[config.mk]
export PLATFORM = ihp-sg13g2
export DESIGN_NAME = dc_motor
export DESIGN_NICKNAME = d
export VERILOG_FILES = /design/src/rtl/dc_motor.sv
export SDC_FILE = /design/constraint.sdc
export NUM_CORES = 1
export LEC_CHECK = 0
export BUFFER_PORTS_ARGS = -buffer_cell sg13g2_buf_2
export CAP_MARGIN = 0
export CORE_AREA = 17 17 80 83
export CTS_CLUSTER_DIAMETER = 80
export DETAILED_ROUTE_END_ITERATION = 16
export DIE_AREA = 0 0 97 100
export MAX_ROUTING_LAYER = Metal4
export PLACE_DENSITY = 0.68
export SYNTH_ARGS = -nofsm -noshare
export SYNTH_HDL_FRONTEND = slang
export SYNTH_SLANG_ARGS = --single-unit
[constraint.sdc]
create_clock -name clk -period 1.3 [get_ports clk]
set_input_delay 0.195 -clock clk [delete_from_list [all_inputs] [get_ports clk]]
set_output_delay 0.195 -clock clk [all_outputs]
set_load 0.01 [all_outputs]
[src/rtl/dc_motor.sv]
// Brushed DC motor PWM driver: 3-bit switch code -> PWM drive (pdcm) + direction (dir).
// Define DEADTIME_EN to hold the bridge off for DEADTIME clocks around every direction reversal.
module dc_motor #(
  parameter logic [11:0] PWM_OFF  = 12'hAF0,
  parameter logic [11:0] PWM_25   = 12'hCF0,
  parameter logic [11:0] PWM_50   = 12'h8F0,
  parameter logic [11:0] PWM_75   = 12'h6F0,
  parameter int unsigned DEADTIME = 16
) (
  input  logic       clk,
  input  logic       rst,
  input  logic [2:0] psw,
  output logic       pdcm,
  output logic       dir
);

  typedef enum logic [1:0] {
    ST_OFF  = 2'd0,
    ST_RUN  = 2'd1,
    ST_DEAD = 2'd2
  } state_t;

  state_t      state_reg, state_next;
  logic [2:0]  psw_q_reg;
  logic [11:0] cnt_reg, cnt_next;
  logic [11:0] duty_reg, duty_next;
  logic        dir_reg, dir_next;
  logic        pdcm_reg, pdcm_next;

`ifdef DEADTIME_EN
  localparam logic [7:0] DEAD_LAST = 8'(DEADTIME - 1);
  logic [7:0] dead_cnt_reg, dead_cnt_next;
`else
  logic unused_deadtime;
  assign unused_deadtime = ^DEADTIME;
`endif

  // Constant decode tables indexed by the registered switch code.
  logic [11:0] code_duty [8];
  logic [7:0]  code_rev;

  for (genvar gi = 0; gi < 8; gi++) begin : g_decode
    assign code_duty[gi] = (gi == 0)       ? 12'd0  :
                           (gi == 7)       ? PWM_OFF :
                           ((gi % 3) == 1) ? PWM_25 :
                           ((gi % 3) == 2) ? PWM_50 : PWM_75;
    assign code_rev[gi]  = (gi >= 4);
  end

  logic        req_on;
  logic        req_dir;
  logic [11:0] req_duty;

  assign req_on   = |psw_q_reg;
  assign req_dir  = code_rev[psw_q_reg];
  assign req_duty = code_duty[psw_q_reg];

  always_comb begin
    state_next = state_reg;
    cnt_next   = cnt_reg + 12'd1;
    duty_next  = duty_reg;
    dir_next   = dir_reg;
    pdcm_next  = 1'b0;
`ifdef DEADTIME_EN
    dead_cnt_next = dead_cnt_reg;
`endif
    case (state_reg)
      ST_OFF: begin
        if (req_on) begin
          if (req_dir == dir_reg) begin
            duty_next  = req_duty;
            cnt_next   = 12'd0;
            state_next = ST_RUN;
          end else begin
`ifdef DEADTIME_EN
            dead_cnt_next = 8'd0;
            state_next    = ST_DEAD;
`else
            dir_next   = req_dir;
            duty_next  = req_duty;
            cnt_next   = 12'd0;
            state_next = ST_RUN;
`endif
          end
        end
      end
      ST_RUN: begin
        pdcm_next = (cnt_reg < duty_reg);
        if (!req_on) begin
          state_next = ST_OFF;
          duty_next  = 12'd0;
        end else if (req_dir != dir_reg) begin
          // Reversal: the bridge is switched off on this very edge.
          pdcm_next = 1'b0;
`ifdef DEADTIME_EN
          dead_cnt_next = 8'd0;
          state_next    = ST_DEAD;
`else
          dir_next  = req_dir;
          duty_next = req_duty;
          cnt_next  = 12'd0;
`endif
        end else if (cnt_reg == 12'hFFF) begin
          // Threshold changes only at the frame boundary so no runt pulse appears.
          duty_next = req_duty;
        end
      end
`ifdef DEADTIME_EN
      ST_DEAD: begin
        if (!req_on) begin
          state_next = ST_OFF;
          duty_next  = 12'd0;
        end else if (dead_cnt_reg == DEAD_LAST) begin
          dir_next   = req_dir;
          duty_next  = req_duty;
          cnt_next   = 12'd0;
          state_next = ST_RUN;
        end else begin
          dead_cnt_next = dead_cnt_reg + 8'd1;
        end
      end
`endif
      default: begin
        state_next = ST_OFF;
        duty_next  = 12'd0;
      end
    endcase
  end

  always_ff @(posedge clk) begin
    if (rst) begin
      state_reg <= ST_OFF;
      psw_q_reg <= 3'b000;
      cnt_reg   <= 12'd0;
      duty_reg  <= 12'd0;
      dir_reg   <= 1'b0;
      pdcm_reg  <= 1'b0;
`ifdef DEADTIME_EN
      dead_cnt_reg <= 8'd0;
`endif
    end else begin
      state_reg <= state_next;
      psw_q_reg <= psw;
      cnt_reg   <= cnt_next;
      duty_reg  <= duty_next;
      dir_reg   <= dir_next;
      pdcm_reg  <= pdcm_next;
`ifdef DEADTIME_EN
      dead_cnt_reg <= dead_cnt_next;
`endif
    end
  end

  assign pdcm = pdcm_reg;
  assign dir  = dir_reg;

endmodule

[ihp-sg13g2_excerpts/config.mk]
# Excerpt of ihp-sg13g2/config.mk
# A value set with ?= is a default, which the design's own settings replace.
export DONT_USE_CELLS += \
sg13g2_lgcp_1 \
sg13g2_sighold \
sg13g2_slgcp_1 \
sg13g2_dfrbp_2
export IO_PLACER_V ?= Metal2
export IO_PLACER_H ?= Metal3
export MIN_ROUTING_LAYER    ?= Metal2
export MAX_ROUTING_LAYER    ?= Metal5
[ihp-sg13g2_excerpts/tech.lef]
# Excerpt of ihp-sg13g2/lef/sg13g2_tech.lef
LAYER Metal1
  TYPE ROUTING ;
  DIRECTION HORIZONTAL ;
  PITCH 0.42 ;
  WIDTH 0.16 ;
END Metal1
LAYER Metal2
  TYPE ROUTING ;
  DIRECTION VERTICAL ;
  PITCH 0.48 ;
  WIDTH 0.20 ;
END Metal2
LAYER Metal3
  TYPE ROUTING ;
  DIRECTION HORIZONTAL ;
  PITCH 0.42 ;
  WIDTH 0.20 ;
END Metal3
LAYER Metal4
  TYPE ROUTING ;
  DIRECTION VERTICAL ;
  PITCH 0.48 ;
  WIDTH 0.20 ;
END Metal4
LAYER Metal5
  TYPE ROUTING ;
  DIRECTION HORIZONTAL ;
  PITCH 0.42 ;
  WIDTH 0.20 ;
END Metal5
# Excerpt of ihp-sg13g2/lef/sg13g2_stdcell.lef
SITE CoreSite
  CLASS CORE ;
  SIZE 0.48 BY 3.78 ;
END CoreSite
[ihp-sg13g2_excerpts/setRC.tcl]
# Excerpt of ihp-sg13g2/setRC.tcl
# Resistance in kohm and capacitance in pF, per um of wire. Final timing uses extracted values instead.
set_layer_rc -layer Metal2 -resistance 2.53519E-03 -capacitance 1.69121E-04
set_layer_rc -layer Metal3 -resistance 1.54329E-03 -capacitance 1.82832E-04
set_layer_rc -layer Metal4 -resistance 6.31424E-04 -capacitance 1.66454E-04
set_layer_rc -layer Metal5 -resistance 6.84051E-04 -capacitance 8.57431E-05
set_wire_rc -signal -resistance 2.07259E-03 -capacitance 1.73072E-04
set_wire_rc -clock -resistance 2.48603E-03 -capacitance 1.44812E-04
[ihp-sg13g2_excerpts/cells.lib]
/* Excerpt of the cell library that the flow read, with its values unchanged. Cells: for some kinds
   of gate, the type with the most instances after synthesis of the first run. Some cells of the
   worst setup path after synthesis of the first run are included. Some of that path's arcs have
   their delay table, with only the index points near the path's slews and loads. Where several
   tables fit an arc's edges, the slowest sets its delay; tables that set no delay on this path are
   left out. Further tables are examples, with their first few index points only. Everything else is
   left out. */
/* ihp-sg13g2/lib/sg13g2_stdcell_typ_1p20V_25C.lib */
library (sg13g2_stdcell_typ_1p20V_25C) {
  delay_model : table_lookup;
  capacitive_load_unit (1,pf);
  leakage_power_unit : "1pW";
  time_unit : "1ns";
  voltage_unit : "1V";
  nom_temperature : 25;
  nom_voltage : 1.2;
  operating_conditions (sg13g2_stdcell_typ_1p20V_25C) {
    process : 1;
    temperature : 25;
    voltage : 1.2;
  }
  lu_table_template (TIMING_DELAY_7x7ds1) {
    variable_1 : input_net_transition;
    variable_2 : total_output_net_capacitance;
  }
  power_lut_template (passive_POWER_7x1ds1) {
    variable_1 : input_transition_time;
  }
  cell (sg13g2_a21o_1) {
    area : 12.7008;
    pin (X) {
      direction : "output";
      function : "((A1*A2)+B1)";
      max_capacitance : 0.3;
      timing () {
        related_pin : "A2";
        timing_sense : positive_unate;
        timing_type : combinational;
        when : "!B1";
        cell_rise (TIMING_DELAY_7x7ds1) {
          index_1 ("0.174, 0.3294, 0.6408");
          index_2 ("0.001, 0.0234, 0.039");
          values ( \
            "0.142171, 0.214277, 0.258252", \
            "0.17877, 0.252846, 0.296815", \
            "0.232075, 0.311295, 0.355585" \
          );
        }
      }
    }
    pin (A1) {
      direction : "input";
      capacitance : 0.00271758;
    }
    pin (A2) {
      direction : "input";
      capacitance : 0.00280734;
    }
    pin (B1) {
      direction : "input";
      capacitance : 0.00263163;
    }
  }
  cell (sg13g2_and4_1) {
    area : 14.5152;
    pin (X) {
      direction : "output";
      function : "(A*B*C*D)";
      max_capacitance : 0.3;
      timing () {
        related_pin : "D";
        timing_sense : positive_unate;
        timing_type : combinational;
        cell_rise (TIMING_DELAY_7x7ds1) {
          index_1 ("0.0186, 0.0966, 0.174");
          index_2 ("0.001, 0.0234");
          values ( \
            "0.139669, 0.222515", \
            "0.167619, 0.250848", \
            "0.188147, 0.272422" \
          );
        }
      }
    }
    pin (A) {
      direction : "input";
      capacitance : 0.00236977;
    }
    pin (B) {
      direction : "input";
      capacitance : 0.00249579;
    }
    pin (C) {
      direction : "input";
      capacitance : 0.00249119;
    }
    pin (D) {
      direction : "input";
      capacitance : 0.00249915;
    }
  }
  cell (sg13g2_and4_2) {
    area : 16.3296;
    pin (X) {
      direction : "output";
      function : "(A*B*C*D)";
      max_capacitance : 0.6;
      timing () {
        related_pin : "B";
        timing_sense : positive_unate;
        timing_type : combinational;
        cell_rise (TIMING_DELAY_7x7ds1) {
          index_1 ("0.0186, 0.0966");
          index_2 ("0.001, 0.0468");
          values ( \
            "0.155848, 0.25536", \
            "0.186775, 0.286222" \
          );
        }
      }
    }
    pin (A) {
      direction : "input";
      capacitance : 0.00237367;
    }
    pin (B) {
      direction : "input";
      capacitance : 0.00249258;
    }
    pin (C) {
      direction : "input";
      capacitance : 0.00249039;
    }
    pin (D) {
      direction : "input";
      capacitance : 0.0024971;
    }
  }
  cell (sg13g2_dfrbpq_1) {
    area : 48.9888;
    cell_leakage_power : 510.516;
    pin (Q) {
      direction : "output";
      function : "IQ";
      max_capacitance : 0.3;
      timing () {
        related_pin : "CLK";
        timing_sense : non_unate;
        timing_type : rising_edge;
        cell_rise (TIMING_DELAY_7x7ds1) {
          index_1 ("0.0186, 0.0966");
          index_2 ("0.001, 0.0234");
          values ( \
            "0.156312, 0.221556", \
            "0.193883, 0.259702" \
          );
        }
      }
    }
    pin (CLK) {
      direction : "input";
      capacitance : 0.00276968;
      internal_power () {
        rise_power (passive_POWER_7x1ds1) {
          index_1 ("0.0186, 0.0966");
          values ( \
            "0.0110468, 0.0106605" \
          );
        }
      }
    }
    pin (D) {
      direction : "input";
      capacitance : 0.00141962;
    }
    pin (RESET_B) {
      direction : "input";
      capacitance : 0.00508666;
    }
    ff (IQ,IQN) {
      clear : "RESET_B'";
      clocked_on : "CLK";
      next_state : "D";
    }
  }
  cell (sg13g2_nand2_1) {
    area : 7.2576;
    cell_leakage_power : 81.2456;
    pin (Y) {
      direction : "output";
      function : "!(A*B)";
      max_capacitance : 0.3;
    }
    pin (A) {
      direction : "input";
      capacitance : 0.00288593;
    }
    pin (B) {
      direction : "input";
      capacitance : 0.00297812;
    }
  }
  cell (sg13g2_nand3_1) {
    area : 9.072;
    pin (Y) {
      direction : "output";
      function : "!(A*B*C)";
      max_capacitance : 0.3;
      timing () {
        related_pin : "B";
        timing_sense : negative_unate;
        timing_type : combinational;
        cell_fall (TIMING_DELAY_7x7ds1) {
          index_1 ("0.0186, 0.0966");
          index_2 ("0.001, 0.0234, 0.039");
          values ( \
            "0.0533148, 0.188643, 0.281644", \
            "0.0793009, 0.223065, 0.316535" \
          );
        }
      }
    }
    pin (A) {
      direction : "input";
      capacitance : 0.00287977;
    }
    pin (B) {
      direction : "input";
      capacitance : 0.00300949;
    }
    pin (C) {
      direction : "input";
      capacitance : 0.00297917;
    }
  }
  cell (sg13g2_nor2_1) {
    area : 7.2576;
    cell_leakage_power : 82.9235;
    pin (Y) {
      direction : "output";
      function : "!(A+B)";
      max_capacitance : 0.3;
    }
    pin (A) {
      direction : "input";
      capacitance : 0.00304068;
    }
    pin (B) {
      direction : "input";
      capacitance : 0.00291906;
    }
  }
  cell (sg13g2_o21ai_1) {
    area : 9.072;
    pin (Y) {
      direction : "output";
      function : "!((A1+A2)*B1)";
      max_capacitance : 0.3;
      timing () {
        related_pin : "A1";
        timing_sense : negative_unate;
        timing_type : combinational;
        cell_rise (TIMING_DELAY_7x7ds1) {
          index_1 ("0.0966, 0.174, 0.3294");
          index_2 ("0.001, 0.0234");
          values ( \
            "0.0953483, 0.256032", \
            "0.113884, 0.283765", \
            "0.14018, 0.334521" \
          );
        }
      }
    }
    pin (A1) {
      direction : "input";
      capacitance : 0.00337155;
    }
    pin (A2) {
      direction : "input";
      capacitance : 0.0033406;
    }
    pin (B1) {
      direction : "input";
      capacitance : 0.00320963;
    }
  }
  cell (sg13g2_xnor2_1) {
    area : 14.5152;
    cell_leakage_power : 194.767;
    pin (Y) {
      direction : "output";
      function : "!(A^B)";
      max_capacitance : 0.3;
    }
    pin (A) {
      direction : "input";
      capacitance : 0.00562179;
    }
    pin (B) {
      direction : "input";
      capacitance : 0.00508831;
    }
  }
}
The excerpt's cells in the synthesized netlist of the first run
{ "synth_cell_usage": {"columns": ["cell", "n", "area_um2"], "rows": [
  ["dfrbpq_1", 22, 1077.8],
  ["nor2_1", 20, 145.2],
  ["nand2_1", 8, 58.1],
  ["xnor2_1", 7, 101.6],
  ["nand3_1", 6, 54.4],
  ["o21ai_1", 6, 54.4],
  ["and4_1", 2, 29.0],
  ["a21o_1", 2, 25.4],
  ["and4_2", 1, 16.3],
  ["types not in the excerpt (14)", 43, 413.6],
  ["all cells", 117, 1975.8]
]} }

Worst setup path after synthesis of the first run, arc by arc
Ideal clock, no wire load.
{ "synth_launch": {"path_type": "reg-to-reg", "launch_clock_arrival_ns": 0.0000} }
{ "synth_path_arcs": {"columns": ["cell", "pins", "edges", "input_slew_ns", "fanout", "load_pF", "arc_delay_ns"], "rows": [
  ["dfrbpq_1", "CLK->Q", "rise->rise", 0.0000, 6, 0.0200, 0.2025],
  ["and4_2", "B->X", "rise->rise", 0.0900, 5, 0.0170, 0.2189],
  ["nand3_1", "B->Y", "rise->fall", 0.0696, 3, 0.0092, 0.1217],
  ["o21ai_1", "A1->Y", "fall->rise", 0.1039, 6, 0.0179, 0.2187],
  ["a21o_1", "A2->X", "rise->rise", 0.2117, 1, 0.0026, 0.1561],
  ["and4_1", "D->X", "rise->rise", 0.0304, 1, 0.0014, 0.1454]
]} }
{ "synth_capture": {"arrival_time_ns": 1.0633, "required_time_ns": 1.1801, "slack_ns": 0.1168} }

==> summary.md, run 1 <==
| Metric | Value |
|---|---|
| Status | `finished clean` |
| Die W | `97 um` |
| PD cells | `552 nW/um2` |
| Multi-input gate area | `838 um2` |
| Syn avg cell area | `16.9 um2` |
| Metal2 Wirelength | `1.53 mm` |
| Hold crit path type | `in2reg` |
| Compound-Gate Fraction of Synth Area | `0.0945` |
| Multiplexer area fraction after synthesis | `0` |
| Top cells by area, synth | `dfrbpq_1 (55%), nor2_1 (7.3%), xnor2_1 (5.1%)` |
| 1st-pass router iterations | `4` |
| Leak Pwr | `102 nW` |
| Routability cong. | `0.607` |
| Post-synthesis sequential area ratio | `0.545` |
| Hold Slack | `0.138 ns` |
| Tmin final | `1.25 ns` |
| # H-tree levels | `2` |
| Die Y | `100 um` |
| Top-count cell post-synth | `dfrbpq_1` |
| Vias | `837` |
| Critical path startpoint category | `flip-flop` |
| # placed instances | `147` |
| CP endpoint kind | `flip-flop` |
| Largest net degree at the start of global routing | `9` |
| Share of layout cells above drive strength 1 | `0.0839` |
| # fillers | `200` |
| Antenna-violating nets left | `0` |
| Max-fanout violation count | `0` |
| Final nets | `160` |
| DIE AREA | `9700 um2` |
| Residual DRC | `0` |
| YS warnings | `1` |
| Metal4 routed WL | `79 um` |
| Max IR drop VDD | `4.11 mV` |
| Slew @ Worst Pin | `0.256 ns` |
| GRT Total Usage | `0.0653` |
| Max-Cap Viols | `0` |
| Clock Skew | `0.00784 ns` |
| Final worst path period share | `0.958` |
| Rows | `16` |
| CTS sink cnt | `22` |
| Final worst slack | `0.0548 ns` |
| Fmax | `803 MHz` |
| Slowest stage cell on the critical path | `dfrbpq_1` |
| Area growth, synth to finish | `14.9%` |
| Port Buffers | `6` |
| Ant diodes | `0` |
| Top cell type by total area after synthesis | `dfrbpq_1` |
| HPWL Detailed | `2.11 mm` |
| DRT iter0 DRCs | `50` |
| Largest register FFs | `12` |
| Latest clock arrival within the worst-skew pair | `0.20 ns` |
| Synthesized area | `1980 um2` |
| Family with the most delay on the worst path | `simple AND/OR/NAND/NOR gates` |
| Num CTS Buffers | `5` |
| Bufs on Longest Clock Path | `2` |
| CP Cell Sequence | `and4_2 -> nand3_1 -> o21ai_1 -> buf_1 -> a21o_1 -> and4_1` |
| Clock tree from TritonCTS | `done` |
| CTS root buf | `buf_2` |
| CORE AREA | `3770 um2` |
| Setup CP Type | `reg2reg` |
| CP arrival | `1.33 ns` |
| First-pass GRT wire length | `4.77 mm` |
| Synth Instances | `117` |
| CP peak stage delay | `0.24 ns` |
| Vias in the first global route | `847` |
| Clock Pin Slew Worst Setup and Hold Paths | `0.07 ns` |
| Post-Place Worst Slack | `0.0940 ns` |
| IO Pins | `7` |
| CP Buf/Inv Count | `1` |
| Final Hold Vio Count | `0` |
| Initial core utilization | `0.524` |
| Synth cell types | `23` |
| Prevailing post-synth register cell | `dfrbpq_1` |
| Drt total wl | `2.71 mm` |
| Antenna violations before repair | `0` |
| Sequential cell area | `1080 um2` |
| WL/cell | `17.5 um` |
| Max Transition Viols Final | `0` |
| CP required | `1.38 ns` |
| Largest family of logic cells by synthesized area | `simple AND/OR/NAND/NOR gates` |
| Routed Metal3 length | `1.10 mm` |
| Tap Cells | `0` |
| DR vias/cell | `5.40` |
| FF+latch count, synth | `22` |
| Share of the synthesized area in the top cell type | `0.545` |
| Final setup fails | `0` |
| Max transition margin | `0.898` |
| Final std cells w/o fill | `155` |
| Total grt overflow | `0` |
| Critical path fanouts, max | `5` |
| Xor-xnor portion of the synthesized cell area | `0.0882` |
| Top post-synthesis cells by count | `dfrbpq_1 (22), nor2_1 (20), nand2_1 (8)` |
| Simple-Gate Fraction of Synth Area | `0.242` |
-- where the power goes --
| part | internal, mW | switching (mW) | total (mW) |
|---|---|---|---|
| registers | 0.939 | 0.0173 | 0.956 |
| clock network | 0.0813 | 0.136 | 0.217 |
| logic | 0.0336 | 0.0460 | 0.0796 |
| total | 1.05 | 0.199 | 1.25 |
-- through the flow --
step	total power [mW]	setup TNS, ns	instance area, um2	util
2_1_floorplan	1.02	0	2130	-
3_5_place_dp	1.05	0	2210	0.585
3_3_place_gp	1.05	0	2210	0.585
5_1_grt	1.30	-0.00728	2270	0.601
4_1_cts	1.26	0	2260	0.600
6_report	1.25	0	2270	0.601
-- path summary, 6_finish.rpt --
path	depth (start not counted)	to	startpoint	slack, ns
setup reg to reg	6	duty_reg[11]	cnt_reg[2]	0.05
hold / removal	2	psw_q_reg[1]	psw[1]	0.14
hold reg to reg	2	duty_reg[7]	duty_reg[7]	0.33
setup / recovery	6	duty_reg[11]	cnt_reg[2]	0.05
-- final cells by class --
cell class | count | share of cell area
multi-input cells | 85 | 0.369
inverters | 7 | 0.0168
repair buffers | 12 | 0.0440
clock buffers | 5 | 0.0200
tie cells | 22 | 0.0703
flip-flops and latches | 22 | 0.475
clock inverters | 2 | 0.00480
-- worst register-to-register path, stage by stage, from the launching register on --
cell      delay [ns]
dfrbpq_1        0.24
and4_2          0.24
nand3_1         0.15
o21ai_1         0.14
buf_1           0.11
a21o_1          0.11
and4_1          0.16
-- layout by cell type (no fill, tap or decap), types with 6 or more instances in the layout --
master / Yosys / layout
tiehi: 1 / 22
buf_2: 0 / 12
nor2_1: 20 / 20
o21ai_1: 6 / 6
nand3_1: 6 / 6
xnor2_1: 7 / 7
nand2_1: 8 / 8
inv_1: 7 / 9
dfrbpq_1: 22 / 22
-- kinds of logic after synthesis --
kind of cell / after synthesis
simple gates: 55
flops: 22
compound gates: 18
xor+xnor: 12
buf+inv: 9
other cells: 1
-- metal layers --
layer | GRT usage | share of wire
Metal4 | 0 | 0.029
Metal5 | - | 0
Metal2 | 0.132 | 0.56
Metal3 | 0.0646 | 0.41
-- what timing repair did --
item	CTS	global route
gates resized for setup	0	0
hold buffers	0	0
endpoints found under the setup margin	0	2
setup buffers	0	1
Note: power is estimated with default switching activity, not from simulation.
==> run 2, diff against run 1 <==
Settings changed: BUFFER_PORTS_ARGS -buffer_cell sg13g2_buf_2 to -buffer_cell sg13g2_buf_4.
==> summary.md, run 2 (same netlist as run 1, synthesis figures left out) <==
| Metric | Value |
|---|---|
| CP arrival | `1.28 ns` |
| DR vias/cell | `5.42` |
| Num CTS Buffers | `5` |
| Register-to-Register Path Depth | `6` |
| CORE AREA | `3770 um2` |
| Area growth, synth to finish | `16.6%` |
| Commonest non-fill, non-tap cell in the layout | `tiehi` |
| Max-fanout violation count | `0` |
| DIE AREA | `9700 um2` |
| Final std cells w/o fill | `155` |
| PD cells | `545 nW/um2` |
| Largest register FFs | `12` |
| Setup CP Type | `reg2reg` |
| Critical path fanouts, max | `5` |
| Final worst path period share | `0.920` |
| GRT Total Usage | `0.0631` |
| Rows | `16` |
| Clock tree from TritonCTS | `done` |
| Final Hold Vio Count | `0` |
| Max transition margin | `0.896` |
| Initial core utilization | `0.524` |
| HPWL Detailed | `1.99 mm` |
| Critical path startpoint category | `flip-flop` |
| Clock Pin Slew Worst Setup and Hold Paths | `0.06 ns` |
| Tap Cells | `0` |
| Cell depth of the worst min-delay path | `2` |
| Most Frequent Cell on Critical Path | `nand3_1` |
| IO Pins | `7` |
| Vias in the first global route | `862` |
| Fmax | `836 MHz` |
| WL/cell | `16.8 um` |
| 1st-pass router iterations | `4` |
| Tot Pwr | `1.25 mW` |
| Hold Slack | `0.145 ns` |
| Family with the most delay on the worst path | `simple AND/OR/NAND/NOR gates` |
| R2r endpoint | `duty_reg[11]` |
| Routability cong. | `0.609` |
| CTS sink cnt | `22` |
| Final setup fails | `0` |
| WHS Endpoint | `psw_q_reg[0]` |
| Slowest stage cell on the critical path | `and4_2` |
| Total grt overflow | `0` |
| Most frequent cells in the layout | `tiehi (22), dfrbpq_1 (21), nor2_1 (20)` |
| CTS root buf | `buf_2` |
| DRT iter0 DRCs | `47` |
| # placed instances | `147` |
| Util after Layout | `0.611` |
| Share of layout cells above drive strength 1 | `0.0903` |
| Max Transition Viols Final | `0` |
| # fillers | `202` |
| R2r startpoint | `cnt_reg[2]` |
| CTS Hold Bufs | `0` |
| Leak Pwr | `99.2 nW` |
| CP endpoint kind | `flip-flop` |
| First-pass GRT wire length | `4.64 mm` |
| Slew @ Worst Pin | `0.260 ns` |
| Port Buffers | `6` |
| Post-Layout Inst Area | `2300 um2` |
| Max IR drop VDD | `5.37 mV` |
| Status | `finished clean` |
| Max-Cap Viols | `0` |
| CP peak stage delay | `0.24 ns` |
| Setup TNS | `0 ns` |
| CP Cell Sequence | `and4_2 -> nand3_1 -> o21ai_1 -> buf_1 -> nand3_1 -> and4_1` |
| Ant diodes | `0` |
| Placed cell area | `2240 um2` |
| Die Y | `100 um` |
| Final worst slack | `0.104 ns` |
| CP Buf/Inv Count | `1` |
| Antenna-violating nets left | `0` |
| Min-delay src | `psw[0]` |
| Vias | `840` |
| Antenna violations before repair | `0` |
| R2R setup slack | `0.10 ns` |
| Residual DRC | `0` |
| Clock Skew | `0.00125 ns` |
| Drt total wl | `2.60 mm` |
| Die W | `97 um` |
| Tmin final | `1.20 ns` |
| Final nets | `160` |
| Bufs on Longest Clock Path | `2` |
| Hold crit path type | `in2reg` |
| Post-Place Worst Slack | `0.0895 ns` |
| CP required | `1.39 ns` |
| Latest clock arrival within the worst-skew pair | `0.19 ns` |
| Largest net degree at the start of global routing | `9` |
| # H-tree levels | `2` |
==> run 2: area by class of cell <==
| class | count | area (um2) | share of cell area |
|---|---|---|---|
| Inverter | 7 | 38.1 | 0.0165 |
| Clock inverter | 2 | 10.9 | 0.00472 |
| Clock buffer | 5 | 45.4 | 0.0197 |
| Timing Repair Buffer | 12 | 132 | 0.0575 |
| Tie cell | 22 | 160 | 0.0693 |
| Sequential cell | 22 | 1080 | 0.469 |
| Multi-Input combinational cell | 85 | 838 | 0.364 |
==> run 2: worst max-delay path by stage <==
stage,depth (start not counted),endpoint,start
2_1_floorplan,5,duty_reg[11],cnt_reg[0]
4_1_cts,6,duty_reg[11],cnt_reg[1]
3_3_place_gp,6,duty_reg[11],cnt_reg[2]
6_report,6,duty_reg[11],cnt_reg[2]
5_1_grt,6,duty_reg[10],cnt_reg[2]
3_5_place_dp,6,duty_reg[11],cnt_reg[1]
==> run 2: report_power, final <==
| group | total [mW] | switching (mW) | internal, mW |
|---|---|---|---|
| Combinational | 0.0817 | 0.0442 | 0.0375 |
| Clock | 0.217 | 0.135 | 0.0814 |
| Sequential | 0.956 | 0.0171 | 0.939 |
==> run 2: worst reg2reg max path, stage delays in order (launching register included) <==
cell and delay, ns:
dfrbpq_1 0.23, and4_2 0.24, nand3_1 0.14, o21ai_1 0.16, buf_1 0.14, nand3_1 0.09, and4_1 0.10
==> run 2: layer usage <==
layer	track usage	vias to the layer above	part of all wire	wire length, um
Metal1	-	468	-	-
Metal2	0.115	359	0.53	1380
Metal3	0.0710	13	0.45	1180
Metal4	0	0	0.016	42
Metal5	-	-	0	0
==> run 2: what timing repair did <==
action,in CTS,in global routing
endpoints found under the setup margin,0,3
setup buffers,0,1
gates resized for setup,0,1
